**config.mk**
```make
export PLATFORM = asap7
export DESIGN_NAME = if_ctrl
export DESIGN_NICKNAME = d
export VERILOG_FILES = /design/src/rtl/if_ctrl.sv
export SDC_FILE = /design/constraint.sdc
export NUM_CORES = 1
export LEC_CHECK = 0
export BUFFER_PORTS_ARGS = -buffer_cell BUFx4_ASAP7_75t_R
export CAP_MARGIN = 40
export CORE_MARGIN = 1
export CORE_UTILIZATION = 60
export CORNER = WC
export DETAILED_ROUTE_END_ITERATION = 7
export MAX_ROUTING_LAYER = M5
export PLACE_DENSITY = 0.85
export SYNTH_ARGS = -nofsm -noshare
export SYNTH_HDL_FRONTEND = slang
export SYNTH_SLANG_ARGS = --single-unit
export TNS_END_PERCENT = 20
```
**constraint.sdc**
```tcl
# times in ps, capacitances in fF
create_clock -name clk -period 3480 [get_ports clk]
set_clock_uncertainty 5 [all_clocks]
set_input_delay 870 -clock clk [delete_from_list [all_inputs] [get_ports clk]]
set_output_delay 870 -clock clk [all_outputs]
set_load 5 [all_outputs]
```
**src/rtl/if_ctrl.sv**
```systemverilog
// Instruction fetch controller: issues one ROM request at a time, returns
// {instruction, pc} to the decode side through a valid/ready output slot
// backed by a one-entry skid buffer, and redirects on execute-stage jumps.
//
// state | meaning
// IDLE  | one cycle after reset release, nothing issued yet
// REQ   | rom_req_out high, holding rom_addr_out until the ROM acks
// WAIT  | one request outstanding, waiting for its response
// FULL  | response parked in the skid entry, output slot still blocked
// DRAIN | outstanding response belongs to a pre-jump stream, drop it
module if_ctrl #(
  parameter logic [31:0] RESET_PC  = 32'h0000_0000,
  parameter logic [31:0] NOP_INSTR = 32'h0000_0013
) (
  input  logic        clk,
  input  logic        rst,
  output logic        rom_req_out,
  output logic [31:0] rom_addr_out,
  input  logic        rom_ack_in,
  input  logic        rom_rvalid_in,
  input  logic [31:0] rom_rdata_in,
  input  logic        jump_flag_in,
  input  logic [31:0] jump_addr_in,
  input  logic        id_ready_in,
  output logic        if_valid_out,
  output logic [31:0] if_instr_out,
  output logic [31:0] if_pc_out
);

  typedef enum logic [2:0] {
    ST_IDLE  = 3'd0,
    ST_REQ   = 3'd1,
    ST_WAIT  = 3'd2,
    ST_FULL  = 3'd3,
    ST_DRAIN = 3'd4
  } state_t;

  state_t      r_state;
  logic [31:0] r_pc;
  logic [31:0] r_tag;
  logic        r_out_valid;
  logic [31:0] r_out_instr;
  logic [31:0] r_out_pc;
  logic        r_skid_valid;
  logic [31:0] r_skid_instr;
  logic [31:0] r_skid_pc;

  state_t      w_state_nx;
  logic [31:0] w_pc_nx;
  logic [31:0] w_tag_nx;
  logic        w_out_valid_nx;
  logic [31:0] w_out_instr_nx;
  logic [31:0] w_out_pc_nx;
  logic        w_skid_valid_nx;
  logic [31:0] w_skid_instr_nx;
  logic [31:0] w_skid_pc_nx;

  logic        w_slot_free;
  logic [31:0] w_pc_inc;
  logic [31:0] w_jump_tgt;
  logic        w_unused_jump_lsb;

  // The output slot can take new data if empty or being drained this cycle.
  assign w_slot_free = ~r_out_valid | id_ready_in;
  // Fetch addresses are word aligned; natural 32-bit wrap past 0xFFFF_FFFC.
  assign w_pc_inc    = r_pc + 32'd4;
  assign w_jump_tgt  = {jump_addr_in[31:2], 2'b00};
  assign w_unused_jump_lsb = |jump_addr_in[1:0];

  assign rom_req_out  = (r_state == ST_REQ);
  assign rom_addr_out = (r_state == ST_REQ) ? r_pc : 32'd0;
  assign if_valid_out = r_out_valid;
  assign if_instr_out = r_out_valid ? r_out_instr : NOP_INSTR;
  assign if_pc_out    = r_out_pc;

  // Next-state, fetch pointer, output slot and skid updates; jump overrides last.
  always_comb begin
    w_state_nx      = r_state;
    w_pc_nx         = r_pc;
    w_tag_nx        = r_tag;
    w_out_valid_nx  = r_out_valid & ~id_ready_in;
    w_out_instr_nx  = r_out_instr;
    w_out_pc_nx     = r_out_pc;
    w_skid_valid_nx = r_skid_valid;
    w_skid_instr_nx = r_skid_instr;
    w_skid_pc_nx    = r_skid_pc;

    case (r_state)
      ST_IDLE: begin
        w_state_nx = ST_REQ;
      end
      ST_REQ: begin
        if (rom_ack_in) begin
          w_pc_nx    = w_pc_inc;
          w_tag_nx   = r_pc;
          w_state_nx = ST_WAIT;
        end
      end
      ST_WAIT: begin
        if (rom_rvalid_in) begin
          if (w_slot_free) begin
            w_out_valid_nx = 1'b1;
            w_out_instr_nx = rom_rdata_in;
            w_out_pc_nx    = r_tag;
          end else begin
            w_skid_valid_nx = 1'b1;
            w_skid_instr_nx = rom_rdata_in;
            w_skid_pc_nx    = r_tag;
          end
          w_state_nx = w_slot_free ? ST_REQ : ST_FULL;
        end
      end
      ST_FULL: begin
        // Output is occupied on entry, so it only frees up via a transfer.
        if (id_ready_in && r_skid_valid) begin
          w_out_valid_nx  = 1'b1;
          w_out_instr_nx  = r_skid_instr;
          w_out_pc_nx     = r_skid_pc;
          w_skid_valid_nx = 1'b0;
          w_state_nx      = ST_REQ;
        end
      end
      ST_DRAIN: begin
        if (rom_rvalid_in) begin
          w_state_nx = ST_REQ;
        end
      end
      default: begin
        w_state_nx = ST_IDLE;
      end
    endcase

    // A concurrent output transfer has already been counted by the
    // consumer; everything still buffered is from the old stream.
    if (jump_flag_in) begin
      w_pc_nx         = w_jump_tgt;
      w_out_valid_nx  = 1'b0;
      w_skid_valid_nx = 1'b0;
      case (r_state)
        ST_REQ:   w_state_nx = rom_ack_in    ? ST_DRAIN : ST_REQ;
        ST_WAIT:  w_state_nx = rom_rvalid_in ? ST_REQ   : ST_DRAIN;
        ST_DRAIN: w_state_nx = rom_rvalid_in ? ST_REQ   : ST_DRAIN;
        default:  w_state_nx = ST_REQ;
      endcase
    end
  end

  // State and datapath registers; reset abandons any outstanding request.
  always_ff @(posedge clk or posedge rst) begin
    if (rst) begin
      r_state      <= ST_IDLE;
      r_pc         <= RESET_PC;
      r_tag        <= 32'd0;
      r_out_valid  <= 1'b0;
      r_out_instr  <= NOP_INSTR;
      r_out_pc     <= 32'd0;
      r_skid_valid <= 1'b0;
      r_skid_instr <= 32'd0;
      r_skid_pc    <= 32'd0;
    end else begin
      r_state      <= w_state_nx;
      r_pc         <= w_pc_nx;
      r_tag        <= w_tag_nx;
      r_out_valid  <= w_out_valid_nx;
      r_out_instr  <= w_out_instr_nx;
      r_out_pc     <= w_out_pc_nx;
      r_skid_valid <= w_skid_valid_nx;
      r_skid_instr <= w_skid_instr_nx;
      r_skid_pc    <= w_skid_pc_nx;
    end
  end

endmodule

```
==> results of run 1 <==
## worst max path at each step
stage	from	to	slack, ps	cells after the start
5_1_grt	r_state[2]	rom_addr_out[9]	1922	5
3_3_place_gp	rom_rvalid_in	if_pc_out[22]	2053	7
4_1_cts	r_state[2]	rom_addr_out[9]	1947	5
3_5_place_dp	rom_rvalid_in	if_pc_out[23]	2051	7
2_1_floorplan	rst	r_out_instr[0]	1453	1
6_report	r_state[2]	rom_addr_out[9]	1946	5
## layer usage
metal  share of wire [%]  vias up  routed length, um  global-route usage [%]
M1                     -     3582                  -                       -
M2                    36     5403                975                    26.8
M3                    50      650               1380                    22.1
M4                    10      105                285                    3.09
M5                   3.8        0                104                    2.86
M6                     0        0                  0                       -
M7                     0        -                  0                       -
## worst reg2reg max path, stage delays in order (launching register included)
cell         delay [ps]
DFFASRHQNx1         111
INVx1                57
AND5x1               75
BUFx2               107
NAND2x1              39
BUFx5                96
NAND2x1              82
OA21x2               40
## through the flow
step | hold WS (ps) | power, mW | cell area (sq um) | util [%]
finish | 78.7 | 0.207 | 171 | 73.6
detailed placement | 79.0 | 0.168 | 165 | 71.3
CTS | 79.0 | 0.207 | 171 | 73.6
floorplan | 75.9 | 0.148 | 150 | -
global route | 81.3 | 0.213 | 171 | 73.6
global placement | 77.9 | 0.167 | 165 | 71.3
## layout make-up
| class | count | area (sq um) | share of cell area [%] |
|---|---|---|---|
| tie cells | 193 | 8.44 | 4.95 |
| well taps | 112 | 3.27 | 1.91 |
| flip-flops and latches | 189 | 71.6 | 42.0 |
| clock buffers | 22 | 4.26 | 2.49 |
| inverters | 73 | 3.25 | 1.91 |
| clock inverters | 10 | 1.12 | 0.658 |
| multi-input cells | 603 | 61.1 | 35.8 |
| repair buffers | 175 | 17.6 | 10.3 |
## synthesized netlist by cell type, types with 3 or more instances
cell type    count
INVx1           73
OA211x2         65
OR4x1           11
OR5x1            9
AOI21x1         92
OR2x2            5
OR3x1           25
OR4x2            5
AO21x1          60
NOR2x1          62
XOR2x2          20
OAI21x1          7
AND2x2          55
AND3x1          35
OA21x2          38
NAND2x1        101
DFFASRHQNx1    189
BUFx2           76
BUFx6f           3
AO31x2           3
## sequential cells by signal, summed over array words and instances (netlist names)
register and count:
r_skid_pc 30, r_state 3, r_skid_instr 32, r_pc 30, if_valid_out 1, if_pc_out 30, r_tag 30, r_skid_valid 1
r_out_instr 32
## layout by cell type (no fill, tap or decap), types with 3 or more instances in the layout
cell type,synthesis,layout
OR3x1,25,25
OAI21x1,7,7
NOR2x1,62,62
BUFx4,0,162
OR4x1,11,11
OR4x2,5,5
TIELOx1,1,4
DFFASRHQNx1,189,189
OR2x2,5,5
XOR2x2,20,20
AOI21x1,92,92
BUFx3,0,3
INVx1,73,71
OA211x2,65,65
INVx4,0,3
OA21x2,38,38
AND3x1,35,35
INVx3,0,4
NAND2x1,101,101
TIEHIx1,1,189
BUFx10,0,20
AND2x2,55,55
OR5x1,9,9
AO21x1,60,60
AO31x2,3,3
BUFx2,76,10
## kinds of logic (layout without fill, tap and decap cells)
| kind of cell | Yosys count | count (layout) |
|---|---|---|
| simple gates | 313 | 313 |
| compound gates | 268 | 268 |
| buf+inv | 152 | 280 |
| other cells | 2 | 193 |
| flops | 189 | 189 |
| xor+xnor | 22 | 22 |
## power groups by stage
stage          clock (mW)  sequential (mW)  combinational [mW]
2_1_floorplan           0           0.0820              0.0660
3_3_place_gp            0           0.0840              0.0829
3_5_place_dp            0           0.0843              0.0838
4_1_cts            0.0399           0.0832              0.0841
5_1_grt            0.0413           0.0842              0.0877
6_report           0.0397           0.0833              0.0838
==> summary.txt, run 1 <==
Run status
  – Status: completed

Power and ir drop
  – Switching part of the total: between 30% and 40%
  – Worst IR Drop VDD: 0.536 mV
  – P_leak: roughly 1800 nW
  – Clock power frac: a little under a fifth
  – Comb power frac: 40.5%
  – Sequential share of power: 40.3%
  – P_int: between 0.1 and 0.15 mW
  – Pwr dens: around 1200 nW/um^2
  – Switch Pwr: slightly below 0.08 mW

Cells and area
  – Synth-to-Final Area Change: 20.2%
  – Fill cells: 1,181
  – Nets: ~1.3k
  – Layout cell share with drive strength beyond 1: between 30% and 40%
  – Final Non-Filler Cells: 1,377
  – # diodes: 0

Clock tree
  – Worst skew pair latency: ~120 ps
  – Clk slew on worst S/H paths: 26 ps
  – Post-CTS Hold Buffers: 0
  – Num CTS Buffers: 17
  – CTS Buffer Depth: 2
  – CTS sink cnt: about 190
  – H-Tree Depth: 4
  – Root Buffer: BUFx4
  – Setup bufs post-CTS: 0
  – Resized Gates After CTS: 0
  – CTS tree: built

Floorplan
  – Ports: roughly 170
  – DIE HEIGHT: around 17 um
  – Floorplan row count: 56
  – Die area: a little over 300 sq um
  – Initial Util: 61.2%
  – Die width: roughly 17 um
  – Core Area: around 230 sq um

Critical path
  – Worst Path Required: 2605 ps
  – Crit start category: flop
  – RR Endpoint: r_skid_instr[23]
  – Reg2reg path depth: 7
  – Worst path bufs/invs: 3
  – R2R setup slack: ~2800 ps
  – CP max stage cell: DFFASRHQNx1
  – CP max FO: 20
  – Critical path class: reg2out
  – Cell chain of the critical path: INVx1, OR3x1, BUFx2, NOR2x1, BUFx4
  – FF-to-FF Start: if_valid_out
  – Type of destination of the critical path: output pin
  – Critical path's top delay family: buffers and inverters
  – CP max stage delay: 134 ps
  – Critical Path AT: 659 ps

Timing
  – RSZ-0062 raised after global routing: false
  – Rel. slew slack: about a fifth
  – Max-slew violations: 0
  – Setup Viol. Count Final: 0
  – Setup Total Neg Slack: 0 ps
  – Fmax: 652 MHz
  – Final Hold Viols: 0
  – Worst-Margin Slew: around 260 ps
  – Period utilization: between 40 and 50%
  – Post-layout min period: 1534 ps
  – Final WS setup: a little under 2000 ps

Synthesis
  – Main combinational cell family by area after synthesis: compound AO/OA/AOI/OAI gates
  – Synth Warn #: 1
  – Mapped cell area: between 100 and 150 sq um
  – Synth unique cells: 29
  – Syn avg cell area: around 0.15 sq um
  – Xor and xnor fraction of the mapped netlist area: under 10%
  – Post-synth top area share: around half
  – Share of the synthesized area in compound gates (AO/OA/AOI/OAI): between 20% and 30%
  – Synth area leaders: DFFASRHQNx1, AOI21x1, NAND2x1
  – Flops & latches, synth: 189
  – Top FF cell, synth: DFFASRHQNx1
  – Async S/R FF share, synth: between 90% and 100%
  – Cells after Synth: about 950
  – Leading area contributor after synthesis: DFFASRHQNx1
  – Post-synthesis sequential area ratio: 50.5%
  – Area share of fa/ha/maj cells after synthesis: 0%
  – Post-synthesis simple-gate area fraction: between 10% and 20%

Placement
  – Setup WS pre-CTS: 2051 ps
  – PortBufs: about 160
  – GP Congestion: 0.608
  – Placed cell count: about 1.3k
  – DP HPWL: around 1.9 mm

Worst hold path
  – Worst hold start: r_skid_pc[18]
  – HP Class: reg2reg
  – Hold path cells: 1
  – Worst hold endpoint: r_skid_pc[18]

Routing
  – Vias: about 9.7k
  – DRT antenna net count: 0
  – Routed wire per std cell: 1.99 um
  – Remaining DRCs: 0
  – Final Routed Wirelength: between 2 and 3 mm
  – Iter 0 DRT Violations: 255
  – DR pass1 iterations: 4
  – Vias/cell: 7.07

Global routing
  – Vias in the first global route: approximately 8.8k
  – Global-route wire length before repair: between 4 and 5 mm
  – Overflow left after global routing: 0
  – GRT Overall Usage: 14.5%
  – Pin count of the biggest net entering global routing: roughly 80

Job
  – Max-Cap Viols: 0
Power figures use the tool's default switching activity.
==> inputs of run 2 (changes only) <==
Settings changed: ABC_AREA set to 1, CORE_UTILIZATION 60 to 53, PLACE_DENSITY 0.85 to 0.78.
Clock period 3480 ps to 1410 ps, I/O delays scaled along.
==> run 2 against run 1 <==
Net effect: synthesized cell count increased by 33%; die area increased by 29%; cell area increased by 15%; sequential cell count unchanged; non-clock buffer count decreased by 1; first-iteration DRC count increased by 23%; wire length increased by 8.5%; utilization decreased by 10 points; largest cell class is now multi-input gates.
==> summary.txt, run 2 <==
Run status
  – Status: completed

Critical path
  – Critical Path AT: 528 ps
  – Critical path's top delay family: simple AND/OR/NAND/NOR gates
  – CP max stage cell: DFFASRHQNx1
  – Crit start category: flop
  – R2R setup slack: about 570 ps
  – CP max stage delay: 124 ps
  – Critical path class: reg2out
  – Worst Path Required: 1053 ps
  – Crit. Startpoint: r_state[2]
  – RR Endpoint: r_out_instr[6]
  – FF-to-FF Start: r_state[0]
  – Type of destination of the critical path: output pin
  – Worst path bufs/invs: 1
  – Cell chain of the critical path: NAND2x1, NOR2x2, AND2x2, BUFx4
  – CP max FO: 33
  – Reg2reg path depth: 8

Global routing
  – Global-route wire length before repair: 4.88 mm
  – Overflow left after global routing: 0
  – Pin count of the biggest net entering global routing: around 100
  – Vias in the first global route: 10.2k
  – GRT Overall Usage: between 10% and 20%

Routing
  – M2 WL: approximately 1.2 mm
  – Final Routed Wirelength: 2.98 mm
  – Routed wire per std cell: 1.74 um
  – Max Used Layer: M5
  – DRT antenna net count: 0
  – Iter 0 DRT Violations: around 310
  – M3 WL: approximately 1.5 mm
  – Vias: about 11k
  – Remaining DRCs: 0
  – Routed wl M4: around 270 um
  – DR pass1 iterations: 4
  – Vias/cell: about 6.3

Placement
  – PortBufs: 161
  – GP Congestion: approximately 0.56
  – Setup WS pre-CTS: 438 ps
  – DP HPWL: ~2.1 mm
  – Post-Place Cell Area: 190 sq um

Worst hold path
  – HP Class: reg2reg
  – Hold path cells: 3
  – Worst hold start: if_pc_out[11]
  – Worst hold endpoint: if_pc_out[11]

Floorplan
  – Die width: 19.7 um
  – DIE HEIGHT: a little under 20 um
  – Initial Util: 53.6%
  – Die area: between 300 and 400 sq um
  – Floorplan row count: 65
  – Core Area: just over 300 sq um
  – Ports: around 170

Timing
  – Post-layout min period: approximately 890 ps
  – Period utilization: between 60 and 70%
  – Max-slew violations: 0
  – Worst-Margin Slew: approximately 250 ps
  – RSZ-0062 raised after global routing: false
  – Rel. slew slack: 20.6%
  – Final WS setup: 525 ps
  – Setup Viol. Count Final: 0
  – Final Hold Viols: 0
  – Fmax: 1130 MHz
  – Setup Total Neg Slack: 0 ps

Clock tree
  – CTS sink cnt: approximately 190
  – Num CTS Buffers: 17
  – Clk slew on worst S/H paths: about 27 ps
  – Root Buffer: BUFx4
  – Setup bufs post-CTS: 0
  – CTS tree: built
  – Resized Gates After CTS: 0
  – Worst skew pair latency: about 130 ps
  – Post-CTS Hold Buffers: 0
  – H-Tree Depth: 4
  – CTS Buffer Depth: 2

Synthesis
  – Post-synthesis sequential area ratio: 43.1%
  – Post-synth top area share: between 40% and 50%
  – Async S/R FF share, synth: between 90% and 100%
  – Flops & latches, synth: roughly 190
  – Leading area contributor after synthesis: DFFASRHQNx1
  – Synth Warn #: 1
  – Cells after Synth: 1,255
  – Xor and xnor fraction of the mapped netlist area: ~1.1%
  – Main combinational cell family by area after synthesis: simple AND/OR/NAND/NOR gates
  – Mapped cell area: roughly 170 sq um
  – Top FF cell, synth: DFFASRHQNx1
  – Synth top cells by count: NOR2x1, INVx1, DFFASRHQNx1, AO21x1, NAND2x1
  – Syn avg cell area: roughly 0.13 sq um
  – Synth unique cells: 28
  – Area share of fa/ha/maj cells after synthesis: 0%
  – Post-synthesis simple-gate area fraction: 28.2%
  – Share of the synthesized area in compound gates (AO/OA/AOI/OAI): 18.6%
  – Most common cell in the netlist: NOR2x1
  – Synth area leaders: DFFASRHQNx1, NOR2x1, AO21x1

Power and ir drop
  – Pwr dens: between 3000 and 4000 nW/um^2
  – Worst IR Drop VDD: 1.39 mV
  – P_leak: 1950 nW

Job
  – Max-Cap Viols: 0

Cells and area
  – Final Cell Area: around 200 sq um
  – Most common cell after layout, fill and taps aside: NOR2x1
  – Largest registers: r_out_instr (32), r_skid_instr (32)
  – Most frequent cells in the layout: NOR2x1, INVx1, DFFASRHQNx1, TIEHIx1, BUFx4
  – Layout cell share with drive strength beyond 1: approximately 22%
  – # diodes: 0
  – Utilization after layout: between 60% and 70%
  – Synth-to-Final Area Change: 18.4%
  – Nets: between 1.5k and 2k
run 2: cell types whose count changed after synthesis, sizes merged, moves of 15 or more:
cell / change
NOR2: +181
INV: +132
AO21: +102
OAI21: +92
AOI21: -88
NAND2: +85
OA211: -65
OA21: -36
AND3: -33
AOI22: +28
OR3: -21
AND2: -18
OR4: -15
run 2: worst max path at each step:
stage	to	slack [ps]	cells after the start
finish	rom_addr_out[28]	525	4
global route	rom_addr_out[28]	500	4
floorplan	r_out_instr[0]	475	1
CTS	rom_addr_out[28]	522	4
global placement	r_out_instr[0]	442	9
detailed placement	r_out_instr[6]	438	9
run 2: logic make-up after synthesis:
logic type      count (synthesis)
simple gates                  479
compound gates                298
buf+inv                       276
flops                         189
xor+xnor                       11
other cells                     2
run 2: worst min-delay path, stage by stage (launching register included):
cell	delay [ps]
DFFASRHQNx1	79
INVx1	18
OAI21x1	13
NAND2x1	12
run 2: per-stage QoR:
stage / std cells / hold WS [ps] / power, mW
6_report: 1711 / 90.6 / 0.638
5_1_grt: 1711 / 94.7 / 0.664
4_1_cts: 1710 / 91.2 / 0.641
3_5_place_dp: 1678 / 89.1 / 0.543
3_3_place_gp: 1678 / 89.3 / 0.539
2_1_floorplan: 1446 / 84.7 / 0.487
run 2: area by class of cell:
type	count	area [sq um]
clock buffers	18	3.54
flip-flops and latches	189	71.6
inverters	205	9.10
fillers	1652	113
clock inverters	14	2.60
tie cells	193	8.44
well taps	130	3.79
multi-input cells	788	79.6
repair buffers	174	18.1
run 2: power by group:
group	switching (mW)	leakage [nW]	total, mW	internal, mW
registers	0.0320	400	0.199	0.167
clock network	0.0510	99.3	0.0976	0.0466
logic	0.205	1450	0.341	0.135
total	0.288	1950	0.638	0.348
run 2: per-layer routing:
layer  up-vias  global-route usage [%]
M2        5909                    23.0
M4          83                    2.40
M7           -                       -
M6           0                       -
M5           0                    2.16
M1        4269                       -
M3         488                    19.2
==> inputs of run 3 (changes only) <==
Settings changed: CORE_UTILIZATION 53 to 59, PLACE_DENSITY 0.78 to 0.83.
Clock period 1410 ps to 870 ps, I/O delays scaled along.
==> run 3 against run 2 <==
Net effect: clock power increased by 60%; wire length decreased by 2.7%; first-iteration DRC count decreased by 34%; combinational power increased by 61%; via count decreased by 0.82%; die area decreased by 9.2%; clock-buffer cell count increased by 1; critical path type unchanged; largest power group unchanged.
==> summary.txt, run 3 (same netlist as run 2, synthesis figures left out) <==
Routing
  – Routed wl M4: about 290 um
  – M3 WL: between 1 and 1.5 mm
  – Vias/cell: roughly 6.3
  – Iter 0 DRT Violations: approximately 210
  – DRT antenna net count: 0
  – Vias: 10.7k
  – Final Routed Wirelength: 2.90 mm
  – Remaining DRCs: 0
  – DR pass1 iterations: 3
  – M2 WL: 1.10 mm
  – Routed wire per std cell: 1.70 um

Critical path
  – FF-to-FF Start: r_state[0]
  – Crit. Startpoint: r_state[2]
  – CP max stage delay: 125 ps
  – RR Endpoint: r_out_instr[2]
  – R2R setup slack: just over 200 ps
  – Crit start category: flop
  – Critical path class: reg2out
  – Reg2reg path depth: 7
  – Critical Path AT: around 530 ps
  – Crit path to: rom_addr_out[22]
  – Cell chain of the critical path: NAND2x1, NOR2x2, AND2x2, BUFx4
  – Type of destination of the critical path: output pin
  – CP max FO: 33
  – Cell depth of the worst setup path: 4
  – Worst path bufs/invs: 1
  – Critical path's top delay family: simple AND/OR/NAND/NOR gates
  – CP max stage cell: DFFASRHQNx1
  – Worst Path Required: between 600 and 700 ps

Clock tree
  – Setup bufs post-CTS: 0
  – CTS Buffer Depth: 2
  – Root Buffer: BUFx4
  – Worst skew pair latency: 128 ps
  – Num CTS Buffers: 17
  – Resized Gates After CTS: 0
  – Post-CTS Hold Buffers: 0
  – H-Tree Depth: 4
  – CTS sink cnt: 189
  – Clk slew on worst S/H paths: between 20 and 30 ps
  – CTS tree: built

Global routing
  – Overflow left after global routing: 0
  – Global-route wire length before repair: roughly 4.8 mm
  – Pin count of the biggest net entering global routing: 94
  – GRT Overall Usage: a little over an eighth
  – Vias in the first global route: about 10k

Cells and area
  – # diodes: 0
  – Most common cell after layout, fill and taps aside: NOR2x1
  – Largest registers: r_out_instr (32), r_skid_instr (32)
  – Synth-to-Final Area Change: 17.8%
  – Most frequent cells in the layout: NOR2x1, INVx1, DFFASRHQNx1, TIEHIx1, BUFx4
  – Nets: approximately 1.6k
  – Layout cell share with drive strength beyond 1: between 20% and 30%

Timing
  – Post-layout min period: 753 ps
  – Period utilization: between 80% and 90%
  – Final WS setup: between 100 and 150 ps
  – Setup Total Neg Slack: 0 ps
  – Fmax: 1330 MHz
  – Rel. slew slack: between 10% and 20%
  – Max-slew violations: 0
  – Setup Viol. Count Final: 0
  – Worst-Margin Slew: ~270 ps
  – RSZ-0062 raised after global routing: false
  – Final Hold Viols: 0

Placement
  – GP Congestion: approximately 0.55
  – PortBufs: between 150 and 200
  – DP HPWL: around 2.1 mm
  – Setup WS pre-CTS: around 210 ps

Power and ir drop
  – Pwr dens: 5250 nW/um^2
  – P_leak: around 1900 nW
  – Total Power: ~1.0 mW
  – Worst IR Drop VDD: ~3.6 mV

Floorplan
  – Core Area: about 280 sq um
  – Die area: roughly 350 sq um
  – Die width: ~19 um
  – Ports: approximately 170
  – Floorplan row count: 61
  – DIE HEIGHT: roughly 19 um
  – Initial Util: between 60% and 70%

Run status
  – Status: completed

Worst hold path
  – HP Class: reg2reg

Job
  – Max-Cap Viols: 0
==> run 3: cell count changes in the layout (fill, tap and decap cells not counted), sizes merged <==
cell     previous run  this run
BUF               192       194
CKINVDC             5         3
INV               214       215
==> run 3: per-stage QoR <==
step                area (sq um)  instances  hold WS [ps]  util [%]
global route                 196       1704          95.4      71.0
global placement             190       1672          89.5      69.0
detailed placement           190       1672          89.3      69.0
CTS                          196       1704          90.8      71.0
finish                       196       1704          91.1      71.0
floorplan                    175       1446          84.7         -
==> run 3: worst register-to-register path, stage by stage, from the launching register on <==
cell	delay, ps
DFFASRHQNx1	146
NOR2x2	124
NAND2x1	67
NAND2x1	35
NOR2x2	60
BUFx5	112
NAND2x1	59
NAND2x2	22
==> run 3: worst min-delay path by stage <==
stage	from	endpoint	slack (ps)	cells after the start
4_1_cts	r_skid_valid	r_skid_valid	91	1
3_5_place_dp	r_skid_valid	r_skid_valid	89	1
2_1_floorplan	r_skid_valid	r_skid_valid	85	1
3_3_place_gp	r_skid_valid	r_skid_valid	89	1
5_1_grt	if_pc_out[5]	if_pc_out[5]	95	3
6_report	if_pc_out[11]	if_pc_out[11]	91	3
==> run 3: per-layer routing <==
| metal | track usage [%] | vias up | share of wire (%) |
|---|---|---|---|
| M7 | - | - | 0 |
| M6 | - | 0 | 0 |
| M5 | 2.36 | 0 | 2.8 |
| M4 | 2.46 | 87 | 9.9 |
| M3 | 20.8 | 542 | 49 |
| M2 | 25.1 | 5761 | 38 |
| M1 | - | 4271 | - |
==> run 3: power breakdown <==
group	total (mW)	internal, mW	switching [mW]
registers	0.323	0.270	0.0519
logic	0.549	0.217	0.331
clock network	0.156	0.0773	0.0788
==> run 3: cell type report <==
type	count	area [sq um]
Clock buffer	19	3.75
Clock inverter	13	1.91
Fill cell	1408	79.8
Inverter	205	9.10
Multi-Input combinational cell	788	79.6
Sequential cell	189	71.6
Tap cell	122	3.56
Tie cell	193	8.44
Timing Repair Buffer	175	17.9
